--- config.mk ---
export PLATFORM = ihp-sg13g2
export DESIGN_NAME = demux_stream_flat
export DESIGN_NICKNAME = d
export VERILOG_FILES = /design/src/rtl/demux_pkg.sv /design/src/rtl/demux_stream_if.sv /design/src/rtl/demux_slot.sv /design/src/rtl/demux_stream.sv /design/src/flat_wrapper.sv
export SDC_FILE = /design/constraint.sdc
export NUM_CORES = 1
export LEC_CHECK = 0
export ABC_AREA = 1
export BUFFER_PORTS_ARGS = -buffer_cell sg13g2_buf_2
export CELL_PAD_IN_SITES_DETAIL_PLACEMENT = 0
export CELL_PAD_IN_SITES_GLOBAL_PLACEMENT = 2
export CORE_ASPECT_RATIO = 1.4
export CORE_MARGIN = 20
export CORE_UTILIZATION = 30
export DETAILED_ROUTE_END_ITERATION = 16
export GPL_TIMING_DRIVEN = 0
export PLACE_DENSITY = 0.76
export SLEW_MARGIN = 20
export SYNTH_ARGS = -nofsm -noshare
export SYNTH_HDL_FRONTEND = slang
export SYNTH_SLANG_ARGS = --single-unit
--- constraint.sdc ---
create_clock -name clk -period 1.3 [get_ports clk]
set_input_delay 0.195 -clock clk [delete_from_list [all_inputs] [get_ports clk]]
set_output_delay 0.195 -clock clk [all_outputs]
set_load 0.005 [all_outputs]
--- src/rtl/demux_pkg.sv ---
// Shared types and helpers for the 1-to-N stream demultiplexer.
package demux_pkg;

    typedef enum logic {
        EMPTY = 1'b0,
        FULL  = 1'b1
    } slot_state_e;

    localparam int DROP_CNT_W = 8;

    function automatic logic sel_in_range(input int unsigned sel, input int unsigned n);
        return sel < n;
    endfunction

endpackage

--- src/rtl/demux_stream_if.sv ---
// Input stream plus fanned-out per-channel streams of the demultiplexer.
interface demux_stream_if #(
    parameter int WIDTH = 8,
    parameter int N_OUT = 4,
    parameter int SEL_W = (N_OUT > 1) ? $clog2(N_OUT) : 1
);
    import demux_pkg::*;

    logic [WIDTH-1:0]       in_data;
    logic [SEL_W-1:0]       in_sel;
    logic                   in_valid;
    logic                   in_ready;
    logic [N_OUT*WIDTH-1:0] out_data;
    logic [N_OUT-1:0]       out_valid;
    logic [N_OUT-1:0]       out_ready;
    logic [DROP_CNT_W-1:0]  drop_cnt;

    modport master (
        output in_data, in_sel, in_valid, out_ready,
        input  in_ready, out_data, out_valid, drop_cnt
    );

    modport slave (
        input  in_data, in_sel, in_valid, out_ready,
        output in_ready, out_data, out_valid, drop_cnt
    );

endinterface

--- src/rtl/demux_slot.sv ---
// One output channel: EMPTY/FULL slot, visible 1 cycle after push.
// Accepts a push while empty or while its consumer pops in the same cycle.
module demux_slot
    import demux_pkg::*;
#(
    parameter int WIDTH = 8
) (
    input  logic             clk,
    input  logic             rst_n,
    input  logic             push,
    input  logic [WIDTH-1:0] push_data,
    input  logic             pop_ready,
    output logic             valid,
    output logic [WIDTH-1:0] data,
    output logic             can_accept
);

    slot_state_e      state_q;
    slot_state_e      state_d;
    logic [WIDTH-1:0] data_q;

    always_ff @(posedge clk or negedge rst_n) begin
        if (!rst_n) begin
            state_q <= EMPTY;
            data_q  <= '0;
        end else begin
            state_q <= state_d;
            if (push) begin
                data_q <= push_data;
            end
        end
    end

    always_comb begin
        state_d = state_q;
        unique case (state_q)
            EMPTY: if (push) state_d = FULL;
            FULL:  if (pop_ready && !push) state_d = EMPTY;
            default: state_d = EMPTY;
        endcase
    end

    assign valid      = (state_q == FULL);
    assign data       = data_q;
    assign can_accept = (state_q == EMPTY) || pop_ready;

endmodule

--- src/rtl/demux_stream.sv ---
// Registered 1-to-N demux, 1-cycle latency; stalls input only for a full, non-ready target.
// Out-of-range selects are always accepted, discarded and counted (saturating).
module demux_stream
    import demux_pkg::*;
#(
    parameter int WIDTH = 8,
    parameter int N_OUT = 4,
    parameter int SEL_W = (N_OUT > 1) ? $clog2(N_OUT) : 1
) (
    input  logic           clk,
    input  logic           rst_n,
    demux_stream_if.slave  bus
);

    logic [N_OUT-1:0]       push;
    logic [N_OUT-1:0]       can_accept;
    logic [N_OUT-1:0]       slot_valid;
    logic [WIDTH-1:0]       slot_data [N_OUT];
    logic [N_OUT*WIDTH-1:0] out_data_w;
    logic                   in_range;
    logic                   sel_ok;
    logic                   in_ready_w;
    logic                   xfer;
    logic [DROP_CNT_W-1:0]  drop_q;

    assign in_range = sel_in_range(32'(bus.in_sel), N_OUT);

    // Ready mux never looks at in_valid, so upstream may wait on in_ready.
    always_comb begin
        sel_ok = 1'b0;
        for (int k = 0; k < N_OUT; k++) begin
            if (bus.in_sel == SEL_W'(k)) sel_ok = can_accept[k];
        end
    end

    assign in_ready_w = !in_range || sel_ok;
    assign xfer       = bus.in_valid && in_ready_w;

    for (genvar k = 0; k < N_OUT; k++) begin : g_slot
        assign push[k] = xfer && in_range && (bus.in_sel == SEL_W'(k));

        demux_slot #(.WIDTH(WIDTH)) u_slot (
            .clk        (clk),
            .rst_n      (rst_n),
            .push       (push[k]),
            .push_data  (bus.in_data),
            .pop_ready  (bus.out_ready[k]),
            .valid      (slot_valid[k]),
            .data       (slot_data[k]),
            .can_accept (can_accept[k])
        );
    end

    always_comb begin
        out_data_w = '0;
        for (int k = 0; k < N_OUT; k++) begin
            out_data_w[k*WIDTH +: WIDTH] = slot_data[k];
        end
    end

    always_ff @(posedge clk or negedge rst_n) begin
        if (!rst_n) begin
            drop_q <= '0;
        end else if (xfer && !in_range && (drop_q != '1)) begin
            drop_q <= drop_q + DROP_CNT_W'(1);
        end
    end

    assign bus.in_ready  = in_ready_w;
    assign bus.out_valid = slot_valid;
    assign bus.out_data  = out_data_w;
    assign bus.drop_cnt  = drop_q;

endmodule

--- src/flat_wrapper.sv ---
// flat-port wrapper written by rule: the top's interface ports become plain ports
module demux_stream_flat import demux_pkg::*;
#(
    parameter int WIDTH = 8,
    parameter int N_OUT = 4,
    parameter int SEL_W = (N_OUT > 1) ? $clog2(N_OUT) : 1
)
  (clk, rst_n, bus_in_data, bus_in_sel, bus_in_valid, bus_out_ready, bus_in_ready, bus_out_data, bus_out_valid, bus_drop_cnt);
  demux_stream_if #(.WIDTH(WIDTH), .N_OUT(N_OUT), .SEL_W(SEL_W)) bus_i ();
  input  logic clk;
  input  logic rst_n;
  input wire logic [$bits(bus_i.in_data)-1:0] bus_in_data;
  input wire logic [$bits(bus_i.in_sel)-1:0] bus_in_sel;
  input wire logic [$bits(bus_i.in_valid)-1:0] bus_in_valid;
  input wire logic [$bits(bus_i.out_ready)-1:0] bus_out_ready;
  output wire logic [$bits(bus_i.in_ready)-1:0] bus_in_ready;
  output wire logic [$bits(bus_i.out_data)-1:0] bus_out_data;
  output wire logic [$bits(bus_i.out_valid)-1:0] bus_out_valid;
  output wire logic [$bits(bus_i.drop_cnt)-1:0] bus_drop_cnt;
  assign bus_i.in_data = bus_in_data;
  assign bus_i.in_sel = bus_in_sel;
  assign bus_i.in_valid = bus_in_valid;
  assign bus_i.out_ready = bus_out_ready;
  assign bus_in_ready = bus_i.in_ready;
  assign bus_out_data = bus_i.out_data;
  assign bus_out_valid = bus_i.out_valid;
  assign bus_drop_cnt = bus_i.drop_cnt;
  demux_stream #(.WIDTH(WIDTH), .N_OUT(N_OUT), .SEL_W(SEL_W)) u_core (.clk(clk), .rst_n(rst_n), .bus(bus_i));
endmodule
==> results of run 1 <==
cells by family after synthesis:
kind of cell,synth area share [%]
compound gates,0.272
buf+inv,10.6
flops,52.8
other cells,0.217
simple gates,36.1
repair_timing:
item,in CTS,in global routing
setup endpoints to repair,26,22
pin swaps,0,2
setup buffers,0,1
gates resized for setup,4,4
layer usage:
layer   track usage [%]  wire length, um
Metal2             14.7             4470
Metal3             7.82             3330
Metal4                0              152
Metal5                0                0
worst paths after layout:
kind	start	end	slack (ps)	cells after the start
hold reg to reg	u_core.g_slot[3].u_slot.data[5]	u_core.g_slot[3].u_slot.data[5]	290	2
setup / recovery	u_core.g_slot[1].u_slot.valid	bus_in_ready	110	9
max in group asynchronous	rst_n	u_core.g_slot[0].u_slot.data[7]	370	4
hold / removal	bus_out_ready[0]	u_core.g_slot[0].u_slot.valid	170	4
min in group asynchronous	rst_n	u_core.g_slot[3].u_slot.data[4]	360	2
setup reg to reg	u_core.g_slot[1].u_slot.valid	u_core.g_slot[2].u_slot.data[3]	140	12
sequential cells by signal (all words and copies together) (netlist names):
signal	count
u_core.g_slot.u_slot.data	32
u_core.g_slot.u_slot.valid	4
stage by stage:
step | TNS [ps] | utilization, % | std cells | cell area, um2 | setup WS [ps]
2_1_floorplan | 0 | - | 198 | 3390 | 454
3_3_place_gp | 0 | 36.0 | 250 | 3860 | 291
3_5_place_dp | -3570 | 37.3 | 270 | 4010 | -156
4_1_cts | 0 | 38.8 | 283 | 4170 | 14.5
5_1_grt | 0 | 39.0 | 284 | 4190 | 2.80
6_report | 0 | 39.0 | 284 | 4190 | 108
critical path, cell delays in order, from the launching register on:
cell,delay (ps)
dfrbpq_2,190
inv_1,40
nor2_2,70
nor2_2,40
nor2_2,50
nand2_2,60
buf_8,80
buf_8,80
buf_8,80
buf_2,70
power by group:
group          switching [mW]  internal, mW  total (mW)
sequential             0.0841          1.79        1.87
combinational           0.259         0.282       0.541
clock                   0.264         0.263       0.526
total                   0.607          2.33        2.94
cell type report:
class | instances | area share (%)
flip-flops and latches | 36 | 42.1
multi-input cells | 119 | 29.0
repair buffers | 73 | 15.4
plain buffers | 24 | 6.58
clock buffers | 9 | 3.12
inverters | 11 | 1.86
tie cells | 8 | 1.38
clock inverters | 4 | 0.519
cell usage after synthesis:
| cell type | n | area share [%] |
|---|---|---|
| nand2_1 | 18 | 3.9 |
| nand2b_1 | 3 | 0.81 |
| nand3_1 | 4 | 1.1 |
| dfrbpq_1 | 36 | 53 |
| nand4_1 | 32 | 10 |
| buf_1 | 15 | 3.3 |
| nor2_2 | 10 | 3.3 |
| inv_2 | 4 | 0.87 |
| inv_4 | 2 | 0.65 |
| nand2_2 | 51 | 17 |
| buf_8 | 4 | 2.8 |
| buf_4 | 5 | 2.2 |
| inv_1 | 5 | 0.81 |
| tielo | 1 | 0.22 |
| a21oi_1 | 1 | 0.27 |
==> flow_summary.json, run 1 <==
{
  "status": "finished clean",
  "cts.sinks": 36,
  "p_per_area_mw_per_mm2": 702,
  "start_kind": "flop",
  "port-buffer-count": 52,
  "criticalPathCategory": "reg -> out",
  "wirelength_um": 7950,
  "drive_above_1_share_pct": 50.4,
  "syn_area_per_cell_um2": 17.5,
  "fmax_ghz": 0.839,
  "p_total_mw": 2.94,
  "gr-total-overflow": 0,
  "drt_iter0_drc": 85,
  "min-delay-path-class": "in -> reg",
  "cap_viol_max_count": 0,
  "mostFrequentLayoutCell": "buf_2",
  "taps": 0,
  "holdWs_ps": 165,
  "clockRootBuffer": "buf_4",
  "drc_errors": 0,
  "setup_viol": 0,
  "dpl.hpwl_um": 6420,
  "critPathArrivalTime_ps": 1000,
  "grt_pass1_wl_um": 11800,
  "routed_via_density": 5.31,
  "cts-htree-levels": 3,
  "syn-cell-area_mm2": 0.00334,
  "rows": 32,
  "die_h_um": 165,
  "total_leakage_power_nw": 426,
  "cts_tree": "built",
  "die_w_um": 129,
  "path_max_fanout": 8,
  "clk_pin_slew_ps": 40,
  "n_antenna_cell": 0,
  "finalCritPeriodShare_pct": 91.7,
  "crit_required_ps": 1110,
  "final_cell_mix": "buf_2 (55), nand2_2 (51), dfrbpq_1 (34)",
  "finalMaxSlewViolations": 0,
  "drt_pre_antenna_iters": 4,
  "rsz0062_at_grt": "false",
  "ir_worst_vdd_uv": 9140,
  "vias": 1507,
  "worstMarginPinSlew_ps": 243,
  "cts_buffer_depth": 2,
  "areaGrowthSynthToFinish_pct": 25.5,
  "regArea_mm2": 0.00177,
  "netlist_instances": 191,
  "multi_input_area_mm2": 0.00122,
  "period_needed_ps": 1190,
  "cp-end-kind": "output pin",
  "synth_cell_types": 15,
  "yosysSeqAreaShare_pct": 52.8,
  "cts_buffers": 9,
  "ant_nets": 0,
  "grtUsageTotal_pct": 5.43,
  "start_util_pct": 31.1,
  "die-area_mm2": 0.0213,
  "drv_fanout": 0,
  "synth-seq-cells": 36,
  "holdBufCountCts": 0,
  "hold_viol_final": 0,
  "n_fill_cell": 722,
  "grt_pass1_vias": 1633,
  "routedWlPerCell_um": 28.0,
  "nets": 299,
  "grt_max_degree": 9,
  "relSlewSlack_pct": 90.3,
  "core_area_mm2": 0.0107,
  "place.gp.congestion": 0.529,
  "clk_latency_ps": 230,
  "antenna_found_initial": 0,
  "pin_count": 62,
  "ys.warnings.count": 1,
  "skew_ps": 4.84
}
Note: power is estimated with default switching activity, not from simulation.
==> run 2, diff against run 1 <==
==> constraint.sdc (replaced) <==
create_clock -name clk -period 1.3 [get_ports clk]
set_input_delay 0.26 -clock clk [delete_from_list [all_inputs] [get_ports clk]]
set_output_delay 0.26 -clock clk [all_outputs]
set_load 0.005 [all_outputs]
==> flow_summary.json, run 2 (synthesized netlist as in run 1, its figures left out) <==
{
  "ant_nets": 0,
  "power_frac_seq_pct": 63.2,
  "routedWlPerCell_um": 27.7,
  "die-area_mm2": 0.0213,
  "port-buffer-count": 52,
  "holdWs_ps": 231,
  "total_leakage_power_nw": 422,
  "cts_buffers": 9,
  "critPathArrivalTime_ps": 970,
  "place.gp.congestion": 0.529,
  "place_area_mm2": 0.00401,
  "path_common_cell": "nor2_2",
  "cp-end-kind": "output pin",
  "grtUsageTotal_pct": 5.42,
  "final_cell_mix": "buf_2 (54), nand2_2 (51), buf_1 (37)",
  "areaGrowthSynthToFinish_pct": 28.4,
  "hold_viol_final": 0,
  "p_sw_mw": 0.612,
  "pin_count": 62,
  "fin_cells": 289,
  "grt_pass1_vias": 1631,
  "cp_slowest_stage_delay_ps": 190,
  "cts_tree": "built",
  "finalMaxSlewViolations": 0,
  "criticalPathCategory": "reg -> out",
  "die_w_um": 129,
  "die_h_um": 165,
  "final_core_util_pct": 39.9,
  "switching_share_pct": 20.6,
  "dpl.hpwl_um": 6420,
  "grt_max_degree": 9,
  "path_cells": "inv_2 -> nor2_2 -> nor2_2 -> nor2_2 -> nand2_2 -> buf_8 -> buf_16 -> buf_16 -> buf_8",
  "period_needed_ps": 1230,
  "fin_area_mm2": 0.00429,
  "drive_above_1_share_pct": 49.8,
  "routed_via_density": 5.23,
  "taps": 0,
  "place_inst": 270,
  "status": "finished clean",
  "min-delay-path-class": "in -> reg",
  "fmax_ghz": 0.811,
  "relSlewSlack_pct": 90.3,
  "gr-total-overflow": 0,
  "clockRootBuffer": "buf_4",
  "comb_power_share_pct": 19.1,
  "worstMarginPinSlew_ps": 243,
  "cts_buffer_depth": 2,
  "drt_iter0_drc": 69,
  "start_kind": "flop",
  "setup_tns_ps": 0,
  "crit_buf_inv": 5,
  "skew_ps": 4.50,
  "n_antenna_cell": 0,
  "ir_worst_vdd_uv": 9130,
  "setup_viol": 0,
  "grt_pass1_wl_um": 11800,
  "finalCritPeriodShare_pct": 94.9,
  "largest_register_ff_count": 32,
  "clk_pin_slew_ps": 40,
  "mostFrequentLayoutCell": "buf_2",
  "reg2reg_slack_ps": 110,
  "wirelength_um": 8010,
  "drv_fanout": 0,
  "clk_latency_ps": 230,
  "cts.sinks": 36,
  "core_area_mm2": 0.0107,
  "cts-htree-levels": 3,
  "antenna_found_initial": 0,
  "cap_viol_max_count": 0,
  "start_util_pct": 31.1,
  "crit_family": "buffers and inverters",
  "rows": 32,
  "rsz0062_at_grt": "true",
  "cpMaxStageDelayCell": "dfrbpq_2",
  "intPower_mw": 2.36,
  "path_max_fanout": 7,
  "clkPwrFrac_pct": 17.7,
  "drc_errors": 0,
  "crit_required_ps": 1040,
  "vias": 1511,
  "n_fill_cell": 717,
  "drt_pre_antenna_iters": 4,
  "nets": 304,
  "p_per_area_mw_per_mm2": 692
}
[run 2: cell count changes in the layout (fill, tap and decap cells not counted), sizes merged]
cell / previous run / this run
buf: 106 / 111
[run 2: power groups by stage]
stage	registers, mW	clock network (mW)	logic, mW
after global routing	1.89	0.577	0.632
after detailed placement	1.89	0	0.548
final	1.87	0.526	0.567
after floorplan	1.89	0	0.248
after CTS	1.88	0.544	0.555
after global placement	1.89	0	0.521
[run 2: path summary, 6_finish.rpt]
path	from	end	cells after the start
setup reg to reg	u_core.g_slot[1].u_slot.valid	u_core.g_slot[2].u_slot.data[4]	12
hold reg to reg	u_core.g_slot[3].u_slot.data[5]	u_core.g_slot[3].u_slot.data[5]	2
hold / removal	bus_out_ready[0]	u_core.g_slot[0].u_slot.valid	4
setup / recovery	u_core.g_slot[1].u_slot.valid	bus_in_ready	9
max in group asynchronous	rst_n	u_core.g_slot[0].u_slot.data[0]	4
min in group asynchronous	rst_n	u_core.g_slot[3].u_slot.data[4]	2
[run 2: worst min-delay path: stages]
cell and delay (ps):
buf_2 60, nor2_2 40, a21oi_1 40, inv_1 30
[run 2: layout make-up]
| class | instances | area (um2) | share of cell area [%] |
|---|---|---|---|
| buffer | 24 | 298 | 6.94 |
| clock buffer | 9 | 131 | 3.05 |
| clock inverter | 4 | 21.8 | 0.508 |
| inverter | 11 | 79.8 | 1.86 |
| multi-input combinational | 119 | 1220 | 28.3 |
| sequential | 36 | 1770 | 41.2 |
| tie | 8 | 58.1 | 1.35 |
| timing repair buffer | 78 | 719 | 16.8 |
[run 2: per-layer routing]
metal	GRT usage (%)	wire [um]	vias up
Metal1	-	-	833
Metal2	14.6	4630	669
Metal3	7.82	3320	9
Metal4	0	57	0
Metal5	0	0	-
[run 2: timing repair]
item | in CTS | in global routing
pin swaps | 1 | 6
setup buffers | 0 | 6
setup endpoints to repair | 26 | 25
hold buffers | 0 | 0
gates resized for setup | 3 | 9
[run 2: metrics by stage]
step                      setup WS (ps)  power (mW)
after global routing              -22.2        3.10
after detailed placement           -221        2.44
after global placement              200        2.41
after CTS                          12.3        2.98
after floorplan                     390        2.14
final                              66.3        2.97
==> run 3, diff against run 2 <==
- BUFFER_PORTS_ARGS: -buffer_cell sg13g2_buf_2 -> -buffer_cell sg13g2_buf_4
==> flow_summary.json, run 3 (synthesized netlist as in run 1, its figures left out) <==
{
  "place.gp.congestion": 0.523,
  "clockRootBuffer": "buf_4",
  "nets": 304,
  "cts_buffer_depth": 2,
  "start_util_pct": 31.1,
  "grt_max_degree": 9,
  "ir_worst_vdd_uv": 6670,
  "criticalPathCategory": "reg -> out",
  "die_h_um": 165,
  "drv_fanout": 0,
  "dpl.hpwl_um": 6350,
  "ant_nets": 0,
  "routed-wl-metal4_um": 168,
  "skew_ps": 3.40,
  "whs_path_depth": 3,
  "wl_metal2_um": 4430,
  "finalMaxSlewViolations": 0,
  "gr-total-overflow": 0,
  "status": "finished clean",
  "intPower_mw": 2.44,
  "clk_pin_slew_ps": 40,
  "die_w_um": 129,
  "relSlewSlack_pct": 90.3,
  "grtUsageTotal_pct": 5.41,
  "clk_latency_ps": 230,
  "hold_viol_final": 0,
  "die-area_mm2": 0.0213,
  "wl_metal3_um": 3190,
  "cts.sinks": 36,
  "start_kind": "flop",
  "cts-htree-levels": 3,
  "grt_pass1_vias": 1662,
  "fin_area_mm2": 0.00449,
  "mostFrequentLayoutCell": "buf_4",
  "total_leakage_power_nw": 412,
  "routed_via_density": 5.34,
  "areaGrowthSynthToFinish_pct": 34.4,
  "final_cell_mix": "buf_4 (66), nand2_2 (51), buf_1 (40)",
  "largest_register_ff_count": 32,
  "setup_tns_ps": 0,
  "n_antenna_cell": 0,
  "comb_power_share_pct": 21.0,
  "pin_count": 62,
  "critPathArrivalTime_ps": 940,
  "antenna_found_initial": 0,
  "p_sw_mw": 0.610,
  "timing.rr.end": "u_core.g_slot[1].u_slot.data[1]",
  "cp-startpoint": "u_core.g_slot[2].u_slot.valid",
  "r2r_cells": 11,
  "cap_viol_max_count": 0,
  "hold_end": "u_core.g_slot[3].u_slot.data[3]",
  "switching_share_pct": 20.0,
  "reg2reg_slack_ps": 130,
  "fmax_ghz": 0.833,
  "drive_above_1_share_pct": 47.8,
  "vias": 1542,
  "finalCritPeriodShare_pct": 92.4,
  "holdBufCountCts": 0,
  "routedWlPerCell_um": 27.0,
  "drt_pre_antenna_iters": 4,
  "path_max_fanout": 8,
  "worstMarginPinSlew_ps": 243,
  "drc_errors": 0,
  "core_area_mm2": 0.0107,
  "clkPwrFrac_pct": 17.2,
  "p_per_area_mw_per_mm2": 679,
  "place_area_mm2": 0.00430,
  "holdWs_ps": 226,
  "rows": 32,
  "cp-end-kind": "output pin",
  "rsz0062_at_grt": "false",
  "cts_buffers": 9,
  "drt_iter0_drc": 77,
  "r2r-start": "u_core.g_slot[2].u_slot.valid",
  "wirelength_um": 7790,
  "worstHoldStart": "bus_in_data[3]",
  "setup_viol": 0,
  "grt_pass1_wl_um": 11800,
  "cts_tree": "built",
  "min-delay-path-class": "in -> reg",
  "port-buffer-count": 52,
  "crit_required_ps": 1040,
  "taps": 0,
  "power_frac_seq_pct": 61.8,
  "period_needed_ps": 1200
}
[run 3: worst max-delay path by stage]
stage | to
floorplan | u_core.g_slot[1].u_slot.data[0]
global placement | bus_in_ready
detailed placement | u_core.g_slot[2].u_slot.data[2]
CTS | bus_in_ready
global route | bus_in_ready
finish | bus_in_ready
[run 3: power by group through the flow]
stage	Sequential [mW]	Clock, mW	Combinational, mW
5_1_grt	1.90	0.593	0.710
2_1_floorplan	1.89	0	0.248
4_1_cts	1.89	0.541	0.655
6_report	1.88	0.525	0.638
3_5_place_dp	1.90	0	0.653
3_3_place_gp	1.90	0	0.626
[run 3: metal layers]
layer,vias to the layer above,share of wire [%],track usage [%]
Metal1,842,-,-
Metal2,673,57,14.5
Metal3,27,41,7.76
Metal5,-,0,0
Metal4,0,2.2,0.111
[run 3: layout make-up]
class	instances	area (um2)
Buffer	23	252
Clock buffer	9	131
Clock inverter	4	21.8
Fill cell	713	6250
Inverter	11	78.0
Multi-Input combinational cell	119	1220
Sequential cell	36	1760
Tie cell	8	58.1
Timing Repair Buffer	79	969
[run 3: critical path: stages (launching register included)]
cell and delay, ps:
dfrbpq_1 190, inv_1 40, nor2_2 70, nor2_2 50, nor2_2 60, nand2_2 70, buf_8 100, buf_8 80
buf_4 70
[run 3: repair_timing]
item,4_1_cts,5_1_grt
setup buffers,0,6
setup endpoints to repair,25,25
pin swaps,0,5
gates resized for setup,2,2
[run 3: metrics by stage]
step / utilization, % / power [mW] / setup WS [ps] / instances
6_report: 41.8 / 3.05 / 98.9 / 289
5_1_grt: 41.8 / 3.20 / 10.5 / 289
4_1_cts: 41.5 / 3.08 / 8.32 / 284
3_5_place_dp: 40.0 / 2.55 / -202 / 271
2_1_floorplan: - / 2.14 / 390 / 198
3_3_place_gp: 38.6 / 2.53 / 207 / 250
